--- config.mk ---
export PLATFORM = asap7
export DESIGN_NAME = lif_seq
export DESIGN_NICKNAME = d
export VERILOG_FILES = /design/src/rtl/lif_seq.sv
export SDC_FILE = /design/constraint.sdc
export NUM_CORES = 1
export LEC_CHECK = 0
export ABC_CLOCK_PERIOD_IN_PS = 300
export BUFFER_PORTS_ARGS = -buffer_cell BUFx2_ASAP7_75t_R
export CAP_MARGIN = 10
export CELL_PAD_IN_SITES_DETAIL_PLACEMENT = 0
export CELL_PAD_IN_SITES_GLOBAL_PLACEMENT = 1
export CORE_MARGIN = 1
export CORE_UTILIZATION = 41
export CORNER = BC
export DETAILED_ROUTE_END_ITERATION = 8
export PLACE_DENSITY = 0.87
export SLEW_MARGIN = 20
export SYNTH_ARGS = -nofsm -noshare
export SYNTH_HDL_FRONTEND = slang
export SYNTH_SLANG_ARGS = --single-unit
--- constraint.sdc ---
# times in ps, capacitances in fF
create_clock -name clk -period 300 [get_ports clk]
set_clock_uncertainty 20 [all_clocks]
set_input_delay 45 -clock clk [delete_from_list [all_inputs] [get_ports clk]]
set_output_delay 45 -clock clk [all_outputs]
set_load 0.5 [all_outputs]
--- src/rtl/lif_seq.sv ---
// lif_seq: time-multiplexes one LIF neuron core over NUM_NEURONS BRAM membrane slots per timestep.
// Build option LIF_SEQ_SPK_COUNT_EN adds the spk_count output (spikes emitted in the current timestep).
module lif_seq #(
  parameter int NUM_NEURONS  = 64,
  parameter int ADDR_W       = 6,
  parameter int WIDTH        = 32,
  parameter int BRAM_LATENCY = 1,
  parameter int DONE_TIMEOUT = 15
) (
  input  logic                    clk,
  input  logic                    rst,
  input  logic                    start,
  output logic                    busy,
  output logic                    ts_done,
  output logic                    err,
  output logic [ADDR_W-1:0]       mem_addr,
  output logic                    mem_rd_en,
  input  logic signed [WIDTH-1:0] mem_rd_data,
  input  logic signed [WIDTH-1:0] cur_rd_data,
  output logic                    mem_wr_en,
  output logic signed [WIDTH-1:0] mem_wr_data,
  output logic                    lif_enable,
  output logic signed [WIDTH-1:0] lif_mem_in,
  output logic signed [WIDTH-1:0] lif_network_input,
  input  logic                    lif_spk_out,
  input  logic                    lif_done,
  input  logic signed [WIDTH-1:0] lif_mem_out,
  output logic                    spk_valid,
  output logic [ADDR_W-1:0]       spk_idx,
  output logic                    spk_val,
  output logic [2:0]              dbg_state
`ifdef LIF_SEQ_SPK_COUNT_EN
  ,
  output logic [ADDR_W:0]         spk_count
`endif
);

  typedef enum logic [2:0] {IDLE, READ, WAIT, FIRE, WRITE, FIN} state_e;

  localparam int WCW = $clog2(BRAM_LATENCY + 1);
  localparam int FCW = $clog2(DONE_TIMEOUT + 1);
  localparam logic [ADDR_W-1:0] LAST_IDX  = ADDR_W'(NUM_NEURONS - 1);
  localparam logic [WCW-1:0]    WAIT_LAST = WCW'(BRAM_LATENCY - 1);
  localparam logic [FCW-1:0]    FIRE_LAST = FCW'(DONE_TIMEOUT - 1);

  state_e                    state_q, state_d;
  logic [ADDR_W-1:0]         idx_q, idx_d;
  logic [WCW-1:0]            wait_cnt_q, wait_cnt_d;
  logic [FCW-1:0]            fire_cnt_q, fire_cnt_d;
  logic signed [WIDTH-1:0]   op_mem_q, op_mem_d;
  logic signed [WIDTH-1:0]   op_cur_q, op_cur_d;
  logic signed [WIDTH-1:0]   res_mem_q, res_mem_d;
  logic                      res_spk_q, res_spk_d;
  logic                      err_q, err_d;

  // Neuron handshake: lif_enable is high only in FIRE with operands frozen; a cycle with
  // lif_done high completes the index. WRITE always drops enable, which clears the neuron.
  always_comb begin
    state_d    = state_q;
    idx_d      = idx_q;
    wait_cnt_d = wait_cnt_q;
    fire_cnt_d = fire_cnt_q;
    op_mem_d   = op_mem_q;
    op_cur_d   = op_cur_q;
    res_mem_d  = res_mem_q;
    res_spk_d  = res_spk_q;
    err_d      = err_q;
    unique case (state_q)
      IDLE: begin
        if (start) begin
          err_d   = 1'b0;
          idx_d   = '0;
          state_d = READ;
        end
      end
      READ: begin
        wait_cnt_d = '0;
        state_d    = WAIT;
      end
      WAIT: begin
        if (wait_cnt_q == WAIT_LAST) begin
          op_mem_d   = mem_rd_data;
          op_cur_d   = cur_rd_data;
          fire_cnt_d = '0;
          state_d    = FIRE;
        end else begin
          wait_cnt_d = wait_cnt_q + WCW'(1);
        end
      end
      FIRE: begin
        if (lif_done) begin
          res_mem_d = lif_mem_out;
          res_spk_d = lif_spk_out;
          state_d   = WRITE;
        end else if (fire_cnt_q == FIRE_LAST) begin
          // Stalled neuron: keep the old membrane and report no spike.
          err_d     = 1'b1;
          res_mem_d = op_mem_q;
          res_spk_d = 1'b0;
          state_d   = WRITE;
        end else begin
          fire_cnt_d = fire_cnt_q + FCW'(1);
        end
      end
      WRITE: begin
        if (idx_q == LAST_IDX) begin
          state_d = FIN;
        end else begin
          idx_d   = idx_q + ADDR_W'(1);
          state_d = READ;
        end
      end
      FIN:     state_d = IDLE;
      default: state_d = IDLE;
    endcase
  end

  always_ff @(posedge clk or posedge rst) begin
    if (rst) begin
      state_q    <= IDLE;
      idx_q      <= '0;
      wait_cnt_q <= '0;
      fire_cnt_q <= '0;
      op_mem_q   <= '0;
      op_cur_q   <= '0;
      res_mem_q  <= '0;
      res_spk_q  <= 1'b0;
      err_q      <= 1'b0;
    end else begin
      state_q    <= state_d;
      idx_q      <= idx_d;
      wait_cnt_q <= wait_cnt_d;
      fire_cnt_q <= fire_cnt_d;
      op_mem_q   <= op_mem_d;
      op_cur_q   <= op_cur_d;
      res_mem_q  <= res_mem_d;
      res_spk_q  <= res_spk_d;
      err_q      <= err_d;
    end
  end

  assign busy              = (state_q == READ) || (state_q == WAIT) ||
                             (state_q == FIRE) || (state_q == WRITE);
  assign ts_done           = (state_q == FIN);
  assign err               = err_q;
  assign mem_rd_en         = (state_q == READ);
  assign mem_wr_en         = (state_q == WRITE);
  assign mem_addr          = (mem_rd_en || mem_wr_en) ? idx_q : '0;
  assign mem_wr_data       = mem_wr_en ? res_mem_q : '0;
  assign lif_enable        = (state_q == FIRE);
  assign lif_mem_in        = op_mem_q;
  assign lif_network_input = op_cur_q;
  assign spk_valid         = mem_wr_en;
  assign spk_idx           = mem_wr_en ? idx_q : '0;
  assign spk_val           = mem_wr_en & res_spk_q;
  assign dbg_state         = state_q;

`ifdef LIF_SEQ_SPK_COUNT_EN
  localparam int CW = ADDR_W + 1;
  logic [CW-1:0] cnt_q, cnt_d;

  always_comb begin
    cnt_d = cnt_q;
    if (state_q == IDLE && start) begin
      cnt_d = '0;
    end else if (state_q == WRITE && res_spk_q) begin
      cnt_d = cnt_q + CW'(1);
    end
  end

  always_ff @(posedge clk or posedge rst) begin
    if (rst) cnt_q <= '0;
    else     cnt_q <= cnt_d;
  end

  assign spk_count = cnt_q;
`endif

endmodule
# After elaboration in Yosys (flattened, before gate mapping)

Index checks and enable logic that the tools add are counted.

$add $sub $neg: 3
Equal/unequal tests: 14
Muxes and demuxes: 26
Bitwise logic cells: 2
Reduce and logical (&&, ||, !) cells: 16

Operators with widths:

| operator              | number |
|---|---|
| $mux W32              | 3 |
| $mux W6               | 4 |
| $mux W3               | 5 |
| $pmux W3 S5           | 1 |
| $mux W4               | 3 |
| $pmux W6 S2           | 1 |
| $ne A2 B2 Y1 const B  | 5 |
| $reduce_bool A2 Y1    | 5 |
| $pmux W4 S2           | 1 |
| $reduce_and A4 Y1     | 2 |
| $add A6 B1 Y6 const B | 1 |
| $eq A3 B2 Y1 const B  | 2 |
| $eq A3 B3 Y1 const B  | 2 |
| $eq A6 B6 Y1 const B  | 1 |
| $mux W1               | 6 |
| $reduce_and A3 Y1     | 2 |
| $add A4 B1 Y4 const B | 1 |
| $eq A4 B4 Y1 const B  | 1 |
| $logic_or A1 B1 Y1    | 4 |
| $pmux W1 S2           | 2 |
| $reduce_and A2 Y1     | 2 |
| $eq A3 B1 Y1 const B  | 1 |
| $logic_not A3 Y1      | 1 |
| $ne A3 B1 Y1 const B  | 1 |
| other kinds (4)       | 4 |

Bits in registers: 112
Input port bits: 101
Output and inout bits: 119
Logic and storage cells: 70

# Logic depth before layout (Yosys ltp)

Gate-level depths: netlist (run 1).

Depth after elaboration: 4
Mapped depth: 9
Mapped depth without buffers: 5

# Worst setup path after synthesis (run 1)

No wires, ideal clock.

Path type: reg2out
From: register state_q[0], in the netlist dbg_state[0]
To: output port mem_wr_data[10]
Data arrival time: 149.3 ps
Required time: 235.0 ps
Setup slack: 85.7 ps
Stages on the path, launching flop included: 7
Path buffers: 3
Cells stage by stage: DFFASRHQNx1 BUFx3 INVx3 OR3x1 BUFx3 BUFx3 NOR2x1

Word-level cells in the longest chain between the ends: 2

Ends and longest elaborated chain:

| what                   | RTL line | source |
|---|---|---|
| from (decl)            | 46       | `state_e state_q, state_d;` |
| from (signal assigned) | 130      | `state_q <= state_d;` |
| $eq A3 B3 Y1           | 147      | `assign mem_wr_en = (state_q == WRITE);` |
| $mux W32               | 149      | `assign mem_wr_data = mem_wr_en ? res_mem_q : '0;` |
| to (decl)              | 21       | `output logic signed [WIDTH-1:0] mem_wr_data,` |

No other way between the ends.

# Final worst setup path (run 1)

From: register state_q[0], in the netlist dbg_state[0]
To: output port mem_wr_data[15]

The elaborated chain is that of the path after synthesis.

==> results of run 1 <==
-- power by group through the flow --
stage	combinational (mW)	clock, mW	sequential [mW]
2_1_floorplan	1.04	0	1.18
3_3_place_gp	1.28	0	1.23
3_5_place_dp	1.29	0	1.23
4_1_cts	1.35	0.340	1.20
5_1_grt	1.42	0.356	1.22
6_report	1.36	0.337	1.20
-- kinds of logic after synthesis --
logic type	after synthesis	synth area share, %
compound gates	155	21.3
buf+inv	119	9.33
simple gates	175	18.6
flops	111	50.5
other cells	1	0.0525
xor+xnor	1	0.192
-- layout make-up --
| type | count | area (um^2) |
|---|---|---|
| fillers | 1065 | 80.7 |
| flip-flops and latches | 111 | 42.1 |
| multi-input cells | 331 | 33.5 |
| repair buffers | 399 | 29.7 |
| tie cells | 111 | 4.86 |
| inverters | 79 | 3.63 |
| well taps | 104 | 3.03 |
| clock buffers | 14 | 1.81 |
| clock inverters | 1 | 0.102 |
-- metrics by stage --
stage | power (mW) | hold slack [ps]
6_report | 2.89 | 4.45
5_1_grt | 3.00 | 1.55
4_1_cts | 2.89 | 0.0291
3_5_place_dp | 2.52 | 20.2
3_3_place_gp | 2.51 | 19.7
2_1_floorplan | 2.22 | 18.2
-- cell usage in the layout, fill, tap and decap left out, drive strengths merged --
cell type	count
NAND2	103
INV	80
OAI21	6
NOR2	42
OR5	3
OA211	1
OAI22	33
OR3	7
BUF	413
OR4	3
AO221	2
OA21	101
DFFASRHQN	111
OA31	1
OR2	4
TIEHI	111
XOR2	1
AOI22	1
AND2	5
AOI21	2
AO31	1
AO22	2
AO21	5
AND3	7
AND4	1
-- worst max path at each step --
| stage | startpoint | end | depth (start not counted) |
|---|---|---|---|
| 2_1_floorplan | rst | dbg_state[0]$_DFFE_PP0P_ | 1 |
| 3_3_place_gp | dbg_state[0]$_DFFE_PP0P_ | mem_wr_data[17] | 5 |
| 3_5_place_dp | dbg_state[0]$_DFFE_PP0P_ | mem_wr_data[17] | 5 |
| 4_1_cts | dbg_state[0]$_DFFE_PP0P_ | mem_wr_data[17] | 5 |
| 5_1_grt | dbg_state[0]$_DFFE_PP0P_ | mem_wr_data[15] | 5 |
| 6_report | dbg_state[0]$_DFFE_PP0P_ | mem_wr_data[15] | 5 |
-- what timing repair did --
action | 4_1_cts | 5_1_grt
endpoints found under the setup margin | 29 | 11
resized for setup | 0 | 2
setup buffers | 2 | 0
endpoints found under the hold margin | 121 | 1
hold buffers | 163 | 1
-- routing by layer --
layer,wire length (um),up-vias,share of wire (%),GRT usage (%)
M7,0,-,0,0
M4,268,113,13,4.73
M6,0,0,0,0
M5,95,0,4.6,3.14
M1,-,2646,-,-
M3,925,453,45,17.9
M2,759,3665,37,21.4
-- sequential cells by signal (all words and copies together) (netlist names) --
| register | flops |
|---|---|
| lif_mem_in | 32 |
| lif_network_input | 32 |
| res_mem_q | 32 |
| idx_q | 6 |
| fire_cnt_q | 4 |
| dbg_state | 3 |
| err | 1 |
| res_spk_q | 1 |
-- tightest hold or removal path: stages --
cell and delay (ps):
BUFx2 11, AND4x1 25, AOI21x1 7
==> flow_metrics.py, run 1 <==
metrics = {
    "setup_path": {
        "critical_path.cell_chain": "INVx3 > OR3x1 > BUFx4f > NOR2x1 > BUFx2",
        "crit_path_max_incr_delay_ps": 51,
        "cp.required_ps": 235,
        "cp_slowest_cell": "DFFASRHQNx1",
        "critPathCaptureType": "output pin",
        "r2r_setup_slack_ps": 60,
        "path_delay_family": "buffers and inverters",
        "critical_path_buf_inv_count": 3,
        "reg2reg_from": "dbg_state[2]$_DFFE_PP0P_",
        "crit_fanout": 29,
        "worstSetupPathType": "flip-flop to output pin",
        "worstPathArrival_ps": 225,
        "cp-start-kind": "flip-flop",
        "worst_r2r_endpoint": "lif_network_input[13]$_DFFE_PP0P_",
        "r2r_cells": 6,
    },
    "run_status": {
        "outcome": "completed",
    },
    "global_route": {
        "grt_pass1_vias": 6620,
        "grt_pass1_wl_um": 3250,
        "grt_max_degree": 48,
        "grtUsageTotal_pct": 9.56,
        "grt-ovfl-total": 0,
    },
    "power": {
        "swShare_pct": 37.5,
        "intPower_mw": 1.81,
        "p_seq_share_pct": 41.5,
        "share_comb_of_total_power_pct": 46.9,
        "p_sw_mw": 1.09,
        "ir_drop_mv": 5.24,
        "p_clk_share_pct": 11.6,
        "power_density_mw_per_mm2": 24400,
        "p_leak_nw": 58.1,
    },
    "run": {
        "cap_violations": 0,
    },
    "timing": {
        "period_share_pct": 96.7,
        "slew_headroom_pct": 60.5,
        "tns_ps": 0,
        "rsz0062_at_grt": "no",
        "period_minus_slack_ps": 290,
        "worst_slack_ps": 9.78,
        "max_slew.worst_pin.slew_ps": 126,
        "final_max_slew_viol_count": 0,
        "timing.fmax_mhz": 3450,
        "hold_viol": 0,
        "setup_viol": 0,
    },
    "cts": {
        "clk_latency_ps": 50,
        "root_buffer": "BUFx4",
        "cts.htree.levels": 3,
        "cts_tree": "done",
        "cts_buffers": 9,
        "clkSinkCount": 111,
        "clkTransAtPathRegs_ps": 23,
        "clock_path_buffers": 2,
    },
    "synthesis": {
        "synth.most_common_cell": "DFFASRHQNx1",
        "synth-seq-area-share_pct": 50.5,
        "syn_inst": 562,
        "netlist_area_um2": 83.3,
        "yosysUniqueCellTypes": 33,
        "ys_top_cells_by_area": "DFFASRHQNx1 (50%), OA21x2 (12%), NAND2x1 (11%)",
        "async_flop_share_pct": 100,
        "synth_area_leader_cell": "DFFASRHQNx1",
        "ys_ff_latch": 111,
        "synth_top_area_share_pct": 50.5,
        "syn_area_per_cell_um2": 0.148,
        "ys.flop_type": "DFFASRHQNx1",
        "yosys-top-cells-count": "DFFASRHQNx1 (111), NAND2x1 (103), OA21x2 (101), INVx1 (75), NOR2x1 (42)",
        "yosys_warnings": 1,
    },
    "place": {
        "gp_congestion": 0.572,
        "port-buffer-count": 219,
        "place_inst": 969,
        "dp_hpwl_um": 1460,
        "placed_area_um2": 105,
        "post-place-ws_ps": 44.1,
    },
    "drt": {
        "routedWlPerCell_um": 1.78,
        "drt_iter0_drc": 110,
        "drt-pass1-iter-count": 4,
        "drt-total-wl_um": 2050,
        "vias_per_cell": 5.98,
        "routed-via-count": 6877,
        "drc": 0,
        "ant_nets": 0,
    },
    "hold_path": {
        "min_path_type": "primary input to flip-flop",
        "hold-path-cell-count": 3,
        "hold_start": "start",
        "min_to": "err$_DFFE_PP0P_",
    },
    "die": {
        "dieArea_um2": 264,
        "rows": 52,
        "die_h_um": 16.3,
        "die_w_um": 16.3,
        "start_util_pct": 41.8,
        "coreArea_um2": 199,
        "ioPinCount": 220,
    },
    "final_layout": {
        "fin_util_pct": 59.5,
        "antennaDiodeCount": 0,
        "instances_no_fill": 1150,
        "stdcell_area_um2": 119,
        "nets": 1143,
        "area_delta_synth_final_pct": 42.4,
        "drive_gt1_share_pct": 51.1,
    },
}
Note: power is estimated with default switching activity, not from simulation.
==> inputs of run 2 (changes only) <==
--- a/config.mk
+++ b/config.mk
@@ -10,12 +10,10 @@
 export CAP_MARGIN = 10
 export CELL_PAD_IN_SITES_DETAIL_PLACEMENT = 0
 export CELL_PAD_IN_SITES_GLOBAL_PLACEMENT = 1
-export CORE_MARGIN = 1
 export CORE_UTILIZATION = 41
 export CORNER = BC
 export DETAILED_ROUTE_END_ITERATION = 8
 export PLACE_DENSITY = 0.87
-export SLEW_MARGIN = 20
 export SYNTH_ARGS = -nofsm -noshare
 export SYNTH_HDL_FRONTEND = slang
 export SYNTH_SLANG_ARGS = --single-unit
==> constraint.sdc (replaced) <==
# times in ps, capacitances in fF
create_clock -name clk -period 300 [get_ports clk]
set_clock_uncertainty 20 [all_clocks]
set_input_delay 30 -clock clk [delete_from_list [all_inputs] [get_ports clk]]
set_output_delay 30 -clock clk [all_outputs]
set_load 0.5 [all_outputs]
==> run 2 against run 1 <==
Cell area rose by 6.1%. Global-route usage grew 0.27 points. Core utilization grew 3.6 points. Hold slack got worse by 0.46 ps. Power increased by 8.7%. Wire length up 6.5%. Critical endpoint is now mem_wr_data[17]. Highest routed layer unchanged.
==> flow_metrics.py, run 2 (synthesized netlist as in run 1, its figures left out) <==
metrics = {
    "run_status": {
        "outcome": "completed",
    },
    "run": {
        "cap_violations": 0,
    },
    "place": {
        "dp_hpwl_um": 1420,
        "post-place-ws_ps": 58.2,
        "port-buffer-count": 219,
        "gp_congestion": 0.566,
    },
    "power": {
        "intPower_mw": 1.97,
        "swShare_pct": 37.3,
        "p_seq_share_pct": 38.5,
        "p_clk_share_pct": 10.2,
        "power_density_mw_per_mm2": 25000,
        "p_leak_nw": 62.6,
        "p_sw_mw": 1.17,
        "ir_drop_mv": 8.10,
        "share_comb_of_total_power_pct": 51.3,
    },
    "drt": {
        "routedWlPerCell_um": 1.75,
        "drc": 0,
        "ant_nets": 0,
        "drt-pass1-iter-count": 4,
        "routed-via-count": 7403,
        "drt-total-wl_um": 2180,
        "vias_per_cell": 5.92,
        "drt_iter0_drc": 140,
    },
    "final_layout": {
        "drive_gt1_share_pct": 55.4,
        "layout_common_cells": "BUFx2 (484), DFFASRHQNx1 (111), TIEHIx1 (111)",
        "nets": 1242,
        "area_delta_synth_final_pct": 51.1,
        "antennaDiodeCount": 0,
        "layout_commonest_cell": "BUFx2",
    },
    "die": {
        "die_w_um": 16.3,
        "dieArea_um2": 264,
        "start_util_pct": 41.8,
        "coreArea_um2": 199,
        "ioPinCount": 220,
        "rows": 52,
        "die_h_um": 16.3,
    },
    "cts": {
        "clkTransAtPathRegs_ps": 25,
        "root_buffer": "BUFx4",
        "clkSinkCount": 111,
        "clock_path_buffers": 2,
        "clk_latency_ps": 51,
        "cts.htree.levels": 3,
        "cts_tree": "done",
        "cts.repair.resized": 0,
        "cts_buffers": 9,
    },
    "setup_path": {
        "r2r_setup_slack_ps": 45,
        "cp-start-kind": "flip-flop",
        "crit_fanout": 29,
        "cp.required_ps": 250,
        "worstSetupPathType": "flip-flop to output pin",
        "critical_path.cell_chain": "INVx1 > OR3x1 > BUFx6f > NOR2x1 > BUFx2",
        "worstPathArrival_ps": 241,
        "worst_r2r_endpoint": "lif_mem_in[9]$_DFFE_PP0P_",
        "r2r_cells": 6,
        "crit_path_max_incr_delay_ps": 62,
        "critPathCaptureType": "output pin",
        "cp_slowest_cell": "DFFASRHQNx1",
        "reg2reg_from": "dbg_state[2]$_DFFE_PP0P_",
    },
    "timing": {
        "setup_viol": 0,
        "max_slew.worst_pin.slew_ps": 161,
        "rsz0062_at_grt": "no",
        "tns_ps": 0,
        "period_share_pct": 96.9,
        "period_minus_slack_ps": 291,
        "worst_slack_ps": 9.45,
        "final_max_slew_viol_count": 0,
        "hold_viol": 0,
        "timing.fmax_mhz": 3440,
        "slew_headroom_pct": 49.6,
    },
    "hold_path": {
        "hold_start": "lif_mem_out[5]",
        "hold-path-cell-count": 6,
        "min_path_type": "primary input to flip-flop",
        "min_to": "res_mem_q[5]$_DFFE_PP0P_",
    },
    "global_route": {
        "grt_max_degree": 73,
        "grtUsageTotal_pct": 9.83,
        "grt-ovfl-total": 0,
        "grt_pass1_wl_um": 3370,
        "grt_pass1_vias": 6942,
    },
}
==> run 2: changes by cell type in the layout (fill, tap and decap cells not counted), sizes merged <==
cell / previous run / this run
BUF: 413 / 509
INV: 80 / 83
CKINVDC: 0 / 1
==> run 2: power by group through the flow <==
| stage | clock, mW | sequential [mW] | combinational, mW |
|---|---|---|---|
| after floorplan | 0 | 1.18 | 1.04 |
| after global placement | 0 | 1.23 | 1.27 |
| after detailed placement | 0 | 1.23 | 1.28 |
| after CTS | 0.324 | 1.21 | 1.57 |
| after global routing | 0.338 | 1.23 | 1.69 |
| final | 0.320 | 1.21 | 1.61 |
==> run 2: per-stage QoR <==
stage	cell area, um^2	util [%]	instances	hold WS (ps)	power, mW
after floorplan	88.1	-	672	12.2	2.22
after global placement	104	52.4	967	19.7	2.50
after detailed placement	104	52.4	967	20.0	2.51
after CTS	121	60.6	1180	-21.2	3.10
after global routing	126	63.2	1250	1.15	3.26
final	126	63.2	1250	3.99	3.15
==> run 2: critical path, delay by kind of cell, from the launching register on <==
| family | cells | cell delay [ps] |
|---|---|---|
| buffers and inverters | 3 | 59 |
| DFF | 1 | 62 |
| and+or+nand+nor | 2 | 48 |
==> run 2: how the worst max path moves through the flow <==
stage / from / endpoint / cells past startpoint
finish: dbg_state[1]$_DFFE_PP0P_ / mem_wr_data[17] / 5
global route: dbg_state[1]$_DFFE_PP0P_ / mem_wr_data[17] / 5
CTS: dbg_state[0]$_DFFE_PP0P_ / mem_wr_data[17] / 5
detailed placement: dbg_state[0]$_DFFE_PP0P_ / lif_mem_in[5]$_DFFE_PP0P_ / 5
global placement: dbg_state[0]$_DFFE_PP0P_ / lif_mem_in[4]$_DFFE_PP0P_ / 5
floorplan: rst / dbg_state[0]$_DFFE_PP0P_ / 1
==> run 2: repair_timing <==
| item | CTS | global route |
|---|---|---|
| setup buffers | 0 | 2 |
| hold buffers | 197 | 68 |
| setup endpoints to repair | 0 | 6 |
| hold endpoints to repair | 212 | 146 |
==> run 2: final cells by class <==
class	instances	area, um^2
multi-input cells	331	33.5
well taps	104	3.03
clock buffers	11	1.33
flip-flops and latches	111	42.1
inverters	79	3.63
repair buffers	498	36.9
fillers	1055	73.5
clock inverters	5	0.671
tie cells	111	4.86
==> run 2: metal layers <==
layer / up-vias / wire length [um] / global-route usage (%) / part of all wire, %
M2: 3906 / 749 / 21.0 / 34
M4: 112 / 320 / 5.37 / 15
M5: 0 / 97 / 3.21 / 4.4
M7: - / 0 / 0 / 0
M1: 2845 / - / - / -
M6: 0 / 0 / 0 / 0
M3: 540 / 1010 / 18.9 / 46
==> inputs of run 3 (changes only) <==
--- a/config.mk
+++ b/config.mk
@@ -5,7 +5,7 @@
 export SDC_FILE = /design/constraint.sdc
 export NUM_CORES = 1
 export LEC_CHECK = 0
-export ABC_CLOCK_PERIOD_IN_PS = 300
+export ABC_CLOCK_PERIOD_IN_PS = 330
 export BUFFER_PORTS_ARGS = -buffer_cell BUFx2_ASAP7_75t_R
 export CAP_MARGIN = 10
 export CELL_PAD_IN_SITES_DETAIL_PLACEMENT = 0
@@ -13,7 +13,7 @@
 export CORE_UTILIZATION = 41
 export CORNER = BC
 export DETAILED_ROUTE_END_ITERATION = 8
-export PLACE_DENSITY = 0.87
+export PLACE_DENSITY = 0.82
 export SYNTH_ARGS = -nofsm -noshare
 export SYNTH_HDL_FRONTEND = slang
 export SYNTH_SLANG_ARGS = --single-unit
==> constraint.sdc (replaced) <==
# times in ps, capacitances in fF
create_clock -name clk -period 330 [get_ports clk]
set_clock_uncertainty 20 [all_clocks]
set_input_delay 33 -clock clk [delete_from_list [all_inputs] [get_ports clk]]
set_output_delay 33 -clock clk [all_outputs]
set_load 0.5 [all_outputs]
==> run 3 against run 2 <==
Final cell count is 0.40% lower. Global-route usage is 0.31 points lower. Via count is 1.5% lower. Power is 9.9% lower. Sequential share of layout area is 0.19 points higher. Wire length is 3.8% lower. Non-clock buffer count is 5 lower. Cell area is 0.57% lower. Combinational power is 9.9% lower. Hold slack better by 0.55 ps. Critical path depth stayed put. Clock-buffer cell count is 1 higher.
==> flow_metrics.py, run 3 (synthesized netlist as in run 1, its figures left out) <==
metrics = {
    "run_status": {
        "outcome": "completed",
    },
    "run": {
        "cap_violations": 0,
    },
    "setup_path": {
        "worstPathArrival_ps": 263,
        "worst_r2r_endpoint": "lif_mem_in[29]$_DFFE_PP0P_",
        "r2r_cells": 6,
        "worstSetupPathType": "flip-flop to output pin",
        "crit_path_max_incr_delay_ps": 67,
        "critical_path_buf_inv_count": 3,
        "r2r_setup_slack_ps": 63,
        "startpoint": "dbg_state[0]$_DFFE_PP0P_",
        "crit_fanout": 30,
        "cp-start-kind": "flip-flop",
        "reg2reg_from": "dbg_state[0]$_DFFE_PP0P_",
        "path_delay_family": "flip-flops",
        "cp_num_cells": 5,
        "critPathCaptureType": "output pin",
        "endpoint": "mem_wr_data[9]",
        "cp.required_ps": 277,
        "cp_slowest_cell": "DFFASRHQNx1",
        "critical_path.cell_chain": "INVx3 > OR3x2 > BUFx6f > NOR2x1 > BUFx2",
    },
    "drt": {
        "drc": 0,
        "drt_iter0_drc": 98,
        "m4_length_um": 268,
        "m2_length_um": 772,
        "vias_per_cell": 5.86,
        "ant_nets": 0,
        "routedWlPerCell_um": 1.69,
        "wl_m3_um": 962,
        "drt-total-wl_um": 2100,
        "drt-pass1-iter-count": 4,
        "routed-via-count": 7291,
    },
    "final_layout": {
        "nets": 1237,
        "layout_commonest_cell": "BUFx2",
        "area_delta_synth_final_pct": 50.3,
        "layout_common_cells": "BUFx2 (482), DFFASRHQNx1 (111), TIEHIx1 (111)",
        "antennaDiodeCount": 0,
        "drive_gt1_share_pct": 55.2,
    },
    "hold_path": {
        "min_path_type": "primary input to flip-flop",
    },
    "power": {
        "share_comb_of_total_power_pct": 51.1,
        "intPower_mw": 1.79,
        "p_seq_share_pct": 38.8,
        "ir_drop_mv": 5.95,
        "power_mw": 2.84,
        "p_clk_share_pct": 10.1,
        "p_sw_mw": 1.05,
        "swShare_pct": 37.0,
        "p_leak_nw": 62.2,
        "power_density_mw_per_mm2": 22600,
    },
    "timing": {
        "tns_ps": 0,
        "setup_viol": 0,
        "worst_slack_ps": 14.4,
        "rsz0062_at_grt": "no",
        "slew_headroom_pct": 50.1,
        "period_share_pct": 95.6,
        "max_slew.worst_pin.slew_ps": 160,
        "final_max_slew_viol_count": 0,
        "hold_viol": 0,
        "timing.fmax_mhz": 3170,
        "period_minus_slack_ps": 316,
    },
    "global_route": {
        "grt_pass1_wl_um": 3260,
        "grt_pass1_vias": 6759,
        "grt-ovfl-total": 0,
        "grtUsageTotal_pct": 9.52,
        "grt_max_degree": 47,
    },
    "die": {
        "rows": 52,
        "dieArea_um2": 264,
        "die_w_um": 16.3,
        "coreArea_um2": 199,
        "die_h_um": 16.3,
        "start_util_pct": 41.8,
        "ioPinCount": 220,
    },
    "cts": {
        "clk_latency_ps": 50,
        "cts.htree.levels": 3,
        "root_buffer": "BUFx4",
        "clkSinkCount": 111,
        "clock_path_buffers": 2,
        "cts_buffers": 9,
        "clkTransAtPathRegs_ps": 24,
        "cts_tree": "done",
    },
    "place": {
        "port-buffer-count": 219,
        "dp_hpwl_um": 1440,
        "post-place-ws_ps": 74.9,
        "gp_congestion": 0.570,
    },
}
[run 3: cell types whose count changed in the layout (fill, tap and decap cells not counted)]
cell	change
INVx4	-1
BUFx6f	-1
CKINVDCx5p33	-1
BUFx2	-2
INVx3	+1
BUFx3	-1
[run 3: worst min-delay path, stage by stage]
cell,delay [ps]
BUFx2,10
BUFx2,13
AND4x1,26
AOI21x1,7
[run 3: final cells by class]
cell class | count | area, um^2
clock buffers | 12 | 1.40
repair buffers | 493 | 36.4
well taps | 104 | 3.03
flip-flops and latches | 111 | 42.1
clock inverters | 4 | 0.335
inverters | 79 | 3.63
fillers | 1087 | 74.2
tie cells | 111 | 4.86
multi-input cells | 331 | 33.5
[run 3: how the worst min path moves through the flow]
| stage | startpoint | endpoint | slack [ps] | cells past startpoint |
|---|---|---|---|---|
| 2_1_floorplan | lif_spk_out | res_spk_q$_DFFE_PP0P_ | 15 | 2 |
| 6_report | start | err$_DFFE_PP0P_ | 5 | 4 |
| 3_3_place_gp | res_mem_q[3]$_DFFE_PP0P_ | res_mem_q[3]$_DFFE_PP0P_ | 20 | 1 |
| 5_1_grt | start | err$_DFFE_PP0P_ | 2 | 4 |
| 4_1_cts | lif_mem_out[6] | res_mem_q[6]$_DFFE_PP0P_ | -18 | 4 |
| 3_5_place_dp | res_mem_q[6]$_DFFE_PP0P_ | res_mem_q[6]$_DFFE_PP0P_ | 20 | 1 |
[run 3: timing repair]
| item | in CTS | in global routing |
|---|---|---|
| setup endpoints to repair | 0 | 12 |
| resized for setup | 0 | 1 |
| hold buffers | 197 | 65 |
| setup buffers | 0 | 0 |
| endpoints found under the hold margin | 139 | 52 |
[run 3: metal layers]
metal  part of all wire [%]  vias to the layer above  global-route usage, %
M7                        0                        -                      0
M6                        0                        0                      0
M5                      4.6                        0                   3.32
M4                       13                      110                   4.97
M3                       46                      454                   17.9
M2                       37                     3892                   20.9
M1                        -                     2835                      -
[run 3: power by group through the flow]
| stage | Clock (mW) | Sequential, mW | Combinational, mW |
|---|---|---|---|
| CTS | 0.288 | 1.10 | 1.42 |
| global placement | 0 | 1.11 | 1.16 |
| global route | 0.300 | 1.12 | 1.52 |
| finish | 0.286 | 1.10 | 1.45 |
| detailed placement | 0 | 1.11 | 1.17 |
| floorplan | 0 | 1.08 | 0.946 |
[run 3: metrics by stage]
stage	util (%)	cell area, um^2	instances	hold slack, ps
floorplan	-	88.1	672	15.2
global placement	52.3	104	967	20.0
detailed placement	52.3	104	967	20.2
CTS	60.4	120	1180	-18.1
global route	62.8	125	1245	1.68
finish	62.8	125	1245	4.54
